<file path="config.mk">
export PLATFORM = asap7
export DESIGN_NAME = master_port
export DESIGN_NICKNAME = d
export VERILOG_FILES = /design/src/rtl/master_port.sv
export SDC_FILE = /design/constraint.sdc
export NUM_CORES = 1
export LEC_CHECK = 0
export ABC_AREA = 1
export BUFFER_PORTS_ARGS = -buffer_cell BUFx4_ASAP7_75t_R
export CAP_MARGIN = 20
export CORE_MARGIN = 0.5
export CORE_UTILIZATION = 65
export CORNER = TC
export CTS_BUF_LIST = BUFx4_ASAP7_75t_R
export CTS_CLUSTER_SIZE = 14
export DETAILED_ROUTE_END_ITERATION = 7
export GPL_ROUTABILITY_DRIVEN = 0
export MAX_ROUTING_LAYER = M5
export PLACE_DENSITY_LB_ADDON = 0.08
export REMOVE_ABC_BUFFERS = 1
export SLEW_MARGIN = 20
export SYNTH_ARGS = -nofsm -noshare
export SYNTH_HDL_FRONTEND = slang
export SYNTH_SLANG_ARGS = --single-unit
</file>
<file path="constraint.sdc">
# times in ps, capacitances in fF
create_clock -name clk -period 880 [get_ports clk]
set_clock_uncertainty 10 [all_clocks]
set_input_delay 88 -clock clk [delete_from_list [all_inputs] [get_ports clk]]
set_output_delay 88 -clock clk [all_outputs]
set_load 0.5 [all_outputs]
</file>
<file path="src/rtl/master_port.sv">
// master_port: serial-bus master. Takes one parallel read/write request from a
// device, wins the bus from the arbiter, shifts the address (and write data)
// out LSB-first under mvalid, and assembles read data qualified by svalid,
// surviving slave splits and aborting with an error on a response timeout.
//
// Ports
//   clk, rstn                      clock, async active-low reset
//   dreq, dmode, daddr, dwdata     device request (sampled in IDLE only)
//   dready                         port idle, decoded from state
//   ddone, derr, drdata            completion pulse, timeout flag, read word
//   mbreq / mbgrant                arbiter handshake
//   mwdata, mmode, mvalid          serial address/data to the slave
//   mrdata, svalid, sready, ssplit serial read data and slave status
module master_port #(
  parameter int unsigned ADDR_WIDTH = 12,
  parameter int unsigned DATA_WIDTH = 8,
  parameter int unsigned TIMEOUT    = 255
) (
  input  logic                  clk,
  input  logic                  rstn,
  input  logic                  dreq,
  input  logic                  dmode,
  input  logic [ADDR_WIDTH-1:0] daddr,
  input  logic [DATA_WIDTH-1:0] dwdata,
  output logic                  dready,
  output logic                  ddone,
  output logic                  derr,
  output logic [DATA_WIDTH-1:0] drdata,
  output logic                  mbreq,
  input  logic                  mbgrant,
  output logic                  mwdata,
  output logic                  mmode,
  output logic                  mvalid,
  input  logic                  mrdata,
  input  logic                  svalid,
  input  logic                  sready,
  input  logic                  ssplit
);

  localparam int unsigned MAXW = (ADDR_WIDTH > DATA_WIDTH) ? ADDR_WIDTH : DATA_WIDTH;
  localparam int unsigned CW   = (MAXW > 1) ? $clog2(MAXW) : 1;
  localparam int unsigned TW   = (TIMEOUT > 0) ? $clog2(TIMEOUT + 1) : 1;

  typedef enum logic [2:0] {IDLE, REQ, ADDR, WDATA, WRESP, RWAIT, SPLIT} state_t;

  state_t                  state_q, state_d;
  logic [CW-1:0]           cnt_q, cnt_d;
  logic [TW-1:0]           tcnt_q, tcnt_d;
  logic [ADDR_WIDTH-1:0]   addr_q, addr_d;
  logic [DATA_WIDTH-1:0]   wdata_q, wdata_d;
  // Holds the first DATA_WIDTH-1 read bits; the final bit joins on completion.
  logic [DATA_WIDTH-2:0]   rbuf_q, rbuf_d;
  logic                    ddone_d, derr_d, mbreq_d, mwdata_d, mmode_d, mvalid_d;
  logic [DATA_WIDTH-1:0]   drdata_d;

  // Gated with rstn so dready reads 0 while reset is asserted.
  assign dready = rstn && (state_q == IDLE);

  // State and registered outputs
  always_ff @(posedge clk or negedge rstn) begin
    if (!rstn) begin
      state_q <= IDLE;
      cnt_q   <= '0;
      tcnt_q  <= '0;
      addr_q  <= '0;
      wdata_q <= '0;
      rbuf_q  <= '0;
      ddone   <= 1'b0;
      derr    <= 1'b0;
      drdata  <= '0;
      mbreq   <= 1'b0;
      mwdata  <= 1'b0;
      mmode   <= 1'b0;
      mvalid  <= 1'b0;
    end else begin
      state_q <= state_d;
      cnt_q   <= cnt_d;
      tcnt_q  <= tcnt_d;
      addr_q  <= addr_d;
      wdata_q <= wdata_d;
      rbuf_q  <= rbuf_d;
      ddone   <= ddone_d;
      derr    <= derr_d;
      drdata  <= drdata_d;
      mbreq   <= mbreq_d;
      mwdata  <= mwdata_d;
      mmode   <= mmode_d;
      mvalid  <= mvalid_d;
    end
  end

  // Next-state and next-output logic
  always_comb begin
    state_d  = state_q;
    cnt_d    = cnt_q;
    tcnt_d   = tcnt_q;
    addr_d   = addr_q;
    wdata_d  = wdata_q;
    rbuf_d   = rbuf_q;
    ddone_d  = 1'b0;
    derr_d   = 1'b0;
    drdata_d = drdata;
    mbreq_d  = mbreq;
    mwdata_d = 1'b0;
    mmode_d  = mmode;
    mvalid_d = 1'b0;

    unique case (state_q)
      IDLE: begin
        if (dreq) begin
          addr_d  = daddr;
          wdata_d = dwdata;
          mmode_d = dmode;
          mbreq_d = 1'b1;
          cnt_d   = '0;
          state_d = REQ;
        end
      end

      // Bit 0 is presented on the edge that enters ADDR.
      REQ: begin
        if (mbgrant && sready) begin
          mvalid_d = 1'b1;
          mwdata_d = addr_q[0];
          addr_d   = ADDR_WIDTH'(addr_q >> 1);
          cnt_d    = '0;
          state_d  = ADDR;
        end
      end

      // cnt_q is the index of the bit currently on mwdata.
      ADDR: begin
        if (cnt_q == CW'(ADDR_WIDTH - 1)) begin
          cnt_d = '0;
          if (mmode) begin
            mvalid_d = 1'b1;
            mwdata_d = wdata_q[0];
            wdata_d  = DATA_WIDTH'(wdata_q >> 1);
            state_d  = WDATA;
          end else begin
            tcnt_d  = '0;
            state_d = RWAIT;
          end
        end else begin
          mvalid_d = 1'b1;
          mwdata_d = addr_q[0];
          addr_d   = ADDR_WIDTH'(addr_q >> 1);
          cnt_d    = cnt_q + CW'(1);
        end
      end

      WDATA: begin
        if (cnt_q == CW'(DATA_WIDTH - 1)) begin
          cnt_d   = '0;
          state_d = WRESP;
        end else begin
          mvalid_d = 1'b1;
          mwdata_d = wdata_q[0];
          wdata_d  = DATA_WIDTH'(wdata_q >> 1);
          cnt_d    = cnt_q + CW'(1);
        end
      end

      // The slave still shows its stale sready on the first cycle; skip it.
      WRESP: begin
        if (cnt_q == '0) begin
          cnt_d = CW'(1);
        end else if (sready) begin
          ddone_d = 1'b1;
          mbreq_d = 1'b0;
          state_d = IDLE;
        end
      end

      // Capture is identical before and after a split; svalid beats ssplit.
      RWAIT, SPLIT: begin
        if (svalid) begin
          tcnt_d = '0;
          rbuf_d = {mrdata, rbuf_q[DATA_WIDTH-2:1]};
          if (cnt_q == CW'(DATA_WIDTH - 1)) begin
            drdata_d = {mrdata, rbuf_q};
            ddone_d  = 1'b1;
            mbreq_d  = 1'b0;
            state_d  = IDLE;
          end else begin
            cnt_d = cnt_q + CW'(1);
          end
        end else if (tcnt_q == TW'(TIMEOUT - 1)) begin
          tcnt_d  = TW'(TIMEOUT);
          ddone_d = 1'b1;
          derr_d  = 1'b1;
          mbreq_d = 1'b0;
          state_d = IDLE;
        end else begin
          tcnt_d = tcnt_q + TW'(1);
          if (state_q == RWAIT && ssplit) begin
            mbreq_d = 1'b0;
            state_d = SPLIT;
          end
        end
      end

      default: state_d = IDLE;
    endcase
  end

endmodule

</file>
==> run summary, run 1 <==
==================================================================================
Run status ..........................................................    completed
Critical path endpoint category .....................................    flip-flop
H-tree levels .......................................................            2
Via/cell ratio ......................................................         6.37
Buffer type at the clock tree root ..................................        BUFx4
Via count of the first global-routing pass ..........................         3321
Boundary pin count ..................................................           44
Wire length of the first global-routing pass ........................      1440 µm
Post-Syn Instances ..................................................          376
Max clock buf depth .................................................            2
Total power density per cell area ...................................  6810 nW/µm²
Top area cells in the synthesized netlist ........................... DFFASRHQNx1 41%, NAND2x1 8.2%, OAI21x1 7.6%, OA21x2 6.6%, NOR2x1 6.5%
Total of max-cap violations .........................................            0
Finish-stage setup viols ............................................            0
Area share of and/or/nand/nor cells after synthesis .................        0.282
Relative slew slack .................................................        0.383
Unique masters post-synth ...........................................           29
Crit start category .................................................    flip-flop
Total routing usage reported by global routing ......................        0.145
Non-Filler Cell Area, Final .........................................     60.5 µm²
Library cell occupying the most area in the post-synthesis netlist ..  DFFASRHQNx1
Number of gates given a new drive strength after cts ................            0
Synthesized-area fraction occupied by xor and xnor cells ............       0.0214
Cells along the critical path ....................................... NAND2x1 > NOR2x1 > NAND2x1 > NAND2x1 > NOR2x1 > NAND2x1 > OA21x2
Summed instance area of the synthesized netlist .....................     52.4 µm²
Drt first-iter violations ...........................................           76
Cell leakage power ..................................................      42.2 nW
RSZ-0062 raised after global routing ................................        false
CTS tree ............................................................        built
Number of nets with antenna violations after routing ................            0
Post-DP HPWL ........................................................       643 µm
Core footprint ......................................................     79.4 µm²
Share of the clock period used by the worst path after layout .......        0.508
Ant diodes ..........................................................            0
Family of cells with the greatest summed delay on the critical path . simple AND/OR/NAND/NOR gates
Total vias in the final route .......................................         3421
Maximum number of pins on one net before global-route repair ........           58
Slowest cell on the critical path ...................................  DFFASRHQNx1
Residual overflow from global routing ...............................            0
Peak Freq ...........................................................     2240 MHz
Number of buffers added by the clock tree synthesis step ............            5
Effective utilization at floorplan ..................................        0.660
Share of post-route cells with drive strength above 1 ...............        0.274
Reg clk slew, reported paths ........................................        31 ps
Slew of the pin with the lowest slew margin .........................       198 ps
Worst min path class ................................................ input port to async pin
Std cell rows .......................................................           33
Number of buffers added on ports ....................................           43
Mean instance size in the synthesized netlist .......................    0.139 µm²
CP max stage delay ..................................................        98 ps
Worst path most repeated cell .......................................      NAND2x1
Post-layout nets ....................................................          499
Dominant combinational cell family by area after synthesis .......... simple AND/OR/NAND/NOR gates
Highest net fanout along the worst path .............................           14
FF/Latch Area .......................................................     21.2 µm²
Data required time of the worst path ................................       913 ps
Number of filler cells placed in the layout .........................          417
Worst supply voltage drop on vdd ....................................      1.91 mV
Number of failing hold endpoints at the final stage .................            0
Number of DRC violations after detailed routing .....................            0
Wire length reported by the detailed router .........................       835 µm
Final slew viol count ...............................................            0
Detailed-router iteration count before antenna repair ...............            3
Area enclosed by the die boundary ...................................     99.5 µm²
Worst Setup Path Type ............................................... flip-flop to flip-flop
Post-place instance area ............................................     59.7 µm²
Die Span Y ..........................................................      9.98 µm
CTS sink cnt ........................................................           56
Area of the multi-input gates .......................................     27.4 µm²
Total setup buffers inserted after CTS ..............................            0
Compound-Gate Fraction of Synth Area ................................        0.220
Number of synthesized register bits .................................           56
Sequential area share after synthesis ...............................        0.405
Fraction of post-synthesis cell area in the top cell type by area ...        0.405
Count of buffer and inverter cells on the critical path .............            0
Fraction of the mapped netlist area in adder cells ..................            0
Data arrival, critical path .........................................       480 ps
Total negative slack ................................................         0 ps
Area growth from synthesis to layout ................................        15.4%
Number of warnings printed during yosys synthesis ...................            1
Fin crit period .....................................................       447 ps
Wire per inst .......................................................      1.55 µm
Total of hold buffers inserted after clock tree synthesis ...........            0
Die Wd ..............................................................      9.98 µm
Clock latency on the worst-skew pair ................................        60 ps
==================================================================================
worst register-to-register path: stages (launching register included):
cell         delay, ps
DFFASRHQNx1         98
NAND2x1             41
NOR2x1              34
NAND2x1             32
NAND2x1             59
NOR2x1              92
NAND2x1             37
OA21x2              27
metrics by stage:
stage | hold slack [ps] | worst slack, ps | instances | total power [W] | utilization
after CTS | 41.4 | 437 | 537 | 0.000412 | 0.762
after global placement | 51.3 | 452 | 529 | 0.000373 | 0.753
after global routing | 38.6 | 423 | 537 | 0.000427 | 0.762
after floorplan | 49.5 | 481 | 420 | 0.000344 | -
after detailed placement | 52.1 | 439 | 529 | 0.000378 | 0.753
final | 36.0 | 433 | 537 | 0.000412 | 0.762
placed cells by master, fill, tap and decap left out, drive strengths merged:
cell,synthesis,routed
DFFASRHQN,56,56
AO21,23,23
AOI21,12,12
NAND2,52,52
OAI21,34,34
AO22,3,3
AO221,1,1
XOR2,7,7
OA21,34,34
NOR2,57,57
OR3,6,6
INV,50,53
AND4,2,2
AND2,8,8
OR2,2,2
AND3,4,4
OAI22,1,1
BUF,11,48
NAND3,8,8
NOR3,4,4
TIEHI,1,56
kinds of logic (layout without fill, tap and decap cells):
logic type,Yosys count,in the layout
other cells,1,56
simple gates,143,143
buf+inv,61,101
flops,56,56
compound gates,108,108
xor+xnor,7,7
final cells by class:
cell class | count | area share
multi-input combinational | 258 | 0.453
sequential | 56 | 0.351
timing repair buffer | 43 | 0.0726
tie | 56 | 0.0405
inverter | 50 | 0.0386
tap | 66 | 0.0318
clock buffer | 5 | 0.00844
clock inverter | 3 | 0.00362
power breakdown:
| part | internal (W) | leakage (nW) | total (W) | switching [W] |
|---|---|---|---|---|
| clock network | 0.0000118 | 0.827 | 0.0000360 | 0.0000242 |
| logic | 0.0000978 | 32.1 | 0.000245 | 0.000147 |
| registers | 0.000105 | 9.22 | 0.000131 | 0.0000254 |
worst paths after layout:
path,startpoint,slack [ps],endpoint,cells past startpoint
setup / recovery,state_q[2]$_DFFE_PN0P_,433,addr_q[0]$_DFFE_PN0P_,7
hold / removal,rstn,36,drdata[0]$_DFFE_PN0P_,1
setup reg to reg,state_q[2]$_DFFE_PN0P_,433,addr_q[0]$_DFFE_PN0P_,7
hold reg to reg,tcnt_q[3]$_DFFE_PN0P_,50,tcnt_q[3]$_DFFE_PN0P_,1
max in group asynchronous,rstn,786,tcnt_q[4]$_DFFE_PN0P_,1
min in group clk,dwdata[7],42,wdata_q[7]$_DFFE_PN0P_,3
state kept, by name, summed over array words and instances, names as in the netlist:
name / flops
addr_q: 12
drdata: 8
tcnt_q: 8
wdata_q: 8
rbuf_q: 7
cnt_q: 4
state_q: 3
ddone: 1
derr: 1
mbreq: 1
mmode: 1
mvalid: 1
mwdata: 1
layer usage:
| metal | GRT usage | up-vias | wire (µm) |
|---|---|---|---|
| M7 | - | - | 0 |
| M6 | - | 0 | 0 |
| M5 | 0.0291 | 0 | 26 |
| M4 | 0.0235 | 32 | 69 |
| M3 | 0.220 | 182 | 417 |
| M2 | 0.277 | 1870 | 322 |
| M1 | - | 1337 | - |
cell usage after synthesis:
master / count
BUFx12f: 1
OAI21x1: 34
INVx2: 3
BUFx6f: 5
OA21x2: 34
INVx1: 45
NAND2x2: 3
DFFASRHQNx1: 56
OR3x1: 6
NAND3x1: 7
NOR2x1: 39
INVx5: 1
INVx4: 1
AO22x1: 3
NAND2x1: 49
NOR2x2: 18
NOR3x1: 4
AO221x1: 1
OR2x2: 2
BUFx2: 5
XOR2x2: 7
NAND3x2: 1
AOI21x1: 12
AND3x1: 4
AO21x1: 23
TIEHIx1: 1
AND4x1: 2
AND2x2: 8
OAI22x1: 1
(Power assumes the default switching activity.)
==> run 2: changes to the inputs <==
--- a/config.mk
+++ b/config.mk
@@ -9,7 +9,7 @@
 export BUFFER_PORTS_ARGS = -buffer_cell BUFx4_ASAP7_75t_R
 export CAP_MARGIN = 20
 export CORE_MARGIN = 0.5
-export CORE_UTILIZATION = 65
+export CORE_UTILIZATION = 61
 export CORNER = TC
 export CTS_BUF_LIST = BUFx4_ASAP7_75t_R
 export CTS_CLUSTER_SIZE = 14
==> constraint.sdc (replaced) <==
# times in ps, capacitances in fF
create_clock -name clk -period 450 [get_ports clk]
set_clock_uncertainty 10 [all_clocks]
set_input_delay 45 -clock clk [delete_from_list [all_inputs] [get_ports clk]]
set_output_delay 45 -clock clk [all_outputs]
set_load 0.5 [all_outputs]
==> run summary, run 2 (synthesized netlist as in run 1, its figures left out) <==
============================================================================
Run status ....................................................    completed
CTS sink cnt ..................................................           56   unchanged
Total negative slack ..........................................         0 ps   unchanged
Number of flip-flops in the largest register ..................           12   unchanged
Area growth from synthesis to layout ..........................        17.2%
Fin crit period ...............................................       387 ps   -60.1 ps
Total vias in the final route .................................         3434   +0.38%
Share of the clock period used by the worst path after layout .        0.860   +0.352
Wire length of the first global-routing pass ..................      1450 µm   +0.55%
Number of nets with antenna violations after routing ..........            0   unchanged
M2 Use GR .....................................................        0.246   -0.0306
Ant diodes ....................................................            0   unchanged
Clock latency on the worst-skew pair ..........................        60 ps   about the same
Reg clk slew, reported paths ..................................        33 ps   +2 ps
Boundary pin count ............................................           44   unchanged
H-tree levels .................................................            2   unchanged
Final slew viol count .........................................            0   unchanged
Detailed-router iteration count before antenna repair .........            4   +1
Total routing usage reported by global routing ................        0.132   -0.0130
Peak Freq .....................................................     2580 MHz   +16%
Post-DP HPWL ..................................................       644 µm   +0.14%
Total of max-cap violations ...................................            0   unchanged
Layer with the highest usage ..................................           M2
Effective utilization at floorplan ............................        0.622   -0.0382
Cell Count, Final, Fillers Out ................................          546   +1.7%
Number of DRC violations after detailed routing ...............            0   unchanged
RSZ-0062 raised after global routing ..........................        false
Crit start category ...........................................    flip-flop
Top register by number of flip-flops ..........................       addr_q
Residual overflow from global routing .........................            0   unchanged
Worst Setup Path Type ......................................... flip-flop to flip-flop
Drt first-iter violations .....................................           95   +25%
Number of buffers added by the clock tree synthesis step ......            5   unchanged
Max clock buf depth ...........................................            2   unchanged
Cell leakage power ............................................      43.0 nW   +2.0%
Maximum number of pins on one net before global-route repair ..           58   unchanged
Via count of the first global-routing pass ....................         3384   +1.9%
Buffer type at the clock tree root ............................        BUFx4
Wire length reported by the detailed router ...................       835 µm   unchanged
Relative slew slack ...........................................        0.569   +0.186
Finish-stage setup viols ......................................            0   unchanged
Total power density per cell area ............................. 13300 nW/µm²   +96%
Data required time of the worst path ..........................       488 ps   -426 ps
Number of failing hold endpoints at the final stage ...........            0   unchanged
Critical path endpoint category ...............................    flip-flop
Number of cells after detailed placement ......................          535   +1.1%
Data arrival, critical path ...................................       425 ps   -56 ps
Number of gates given a new drive strength after cts ..........            0   unchanged
Post-layout nets ..............................................          506   +1.4%
Share of post-route cells with drive strength above 1 .........        0.285   +0.0106
Wire per inst .................................................      1.53 µm   -1.6%
Highest net fanout along the worst path .......................           19   +5
M4 demand-to-capacity share in global routing .................       0.0143   -0.00922
Core footprint ................................................     84.3 µm²   +6.2%
Leading cell types in the layout, fill and taps excluded ...... 56 x DFFASRHQNx1, 56 x TIEHIx1, 49 x NAND2x1, 48 x BUFx4, 45 x INVx1
Area enclosed by the die boundary .............................      105 µm²   +5.9%
Die Wd ........................................................      10.3 µm   +2.9%
Worst min path class .......................................... input port to flip-flop
CTS tree ......................................................        built
Via/cell ratio ................................................         6.29   -1.3%
Std cell rows .................................................           34   +3.0%
Internal reg-to-reg setup slack ...............................        63 ps   -370 ps
Number of buffers added on ports ..............................           43   unchanged
Worst supply voltage drop on vdd ..............................      4.22 mV   +120%
Die Span Y ....................................................      10.3 µm   +2.9%
M3 usage in global routing ....................................        0.211   -0.00834
Slew of the pin with the lowest slew margin ...................       138 ps   -59.5 ps
============================================================================
run 2: changes by cell type in the layout (fill, tap and decap cells not counted), sizes merged:
cell     delta
INV         -1
CKINVDC     +1
BUF         +7
run 2: worst paths after layout:
check,from,endpoint,cells after the start
min,daddr[11],addr_q[11]$_DFFE_PN0P_,3
max reg2reg,state_q[1]$_DFFE_PN0P_,wdata_q[4]$_DFFE_PN0P_,8
max,state_q[1]$_DFFE_PN0P_,wdata_q[4]$_DFFE_PN0P_,8
min reg2reg,tcnt_q[3]$_DFFE_PN0P_,tcnt_q[3]$_DFFE_PN0P_,1
max in group asynchronous,rstn,derr$_DFF_PN0_,2
min in group asynchronous,rstn,drdata[1]$_DFFE_PN0P_,2
run 2: through the flow:
step	cell area (µm²)	setup WS [ps]	utilization	power (W)	hold WS (ps)
floorplan	53.4	50.9	-	0.000673	13.8
global placement	60.2	71.7	0.715	0.000742	51.3
detailed placement	60.2	63.9	0.715	0.000749	52.1
CTS	61.3	62.6	0.728	0.000821	0.113
global route	61.4	47.8	0.729	0.000852	2.85
finish	61.4	63.1	0.729	0.000819	4.05
run 2: layer usage:
metal  routed length [µm]  share of wire  vias to the layer above
M2                    328           0.39                     1895
M3                    436           0.52                      159
M6                      0              0                        0
M7                      0              0                        -
M4                     49          0.059                       30
M5                     20          0.024                        0
M1                      -              -                     1350
run 2: area by class of cell:
class | instances | area [µm²]
flip-flops and latches | 56 | 21.2
well taps | 68 | 1.98
clock inverters | 3 | 0.467
fillers | 466 | 22.9
inverters | 50 | 2.33
tie cells | 56 | 2.45
repair buffers | 50 | 5.02
multi-input cells | 258 | 27.4
clock buffers | 5 | 0.510
run 2: where the power goes:
group / switching, W / internal (W)
Combinational: 0.000289 / 0.000201
Clock: 0.0000503 / 0.0000238
Sequential: 0.0000498 / 0.000206
run 2: worst max-delay path, stage by stage, from the launching register on:
cell	delay, ps
DFFASRHQNx1	97
INVx4	26
NAND2x2	38
NOR2x2	36
OAI21x1	35
NAND3x2	34
OR2x2	59
NOR2x2	23
NOR2x2	12
run 2: repair_timing:
item                                   CTS  global route
endpoints found under the hold margin   19             1
setup buffers                            0             0
hold buffers                             2             1
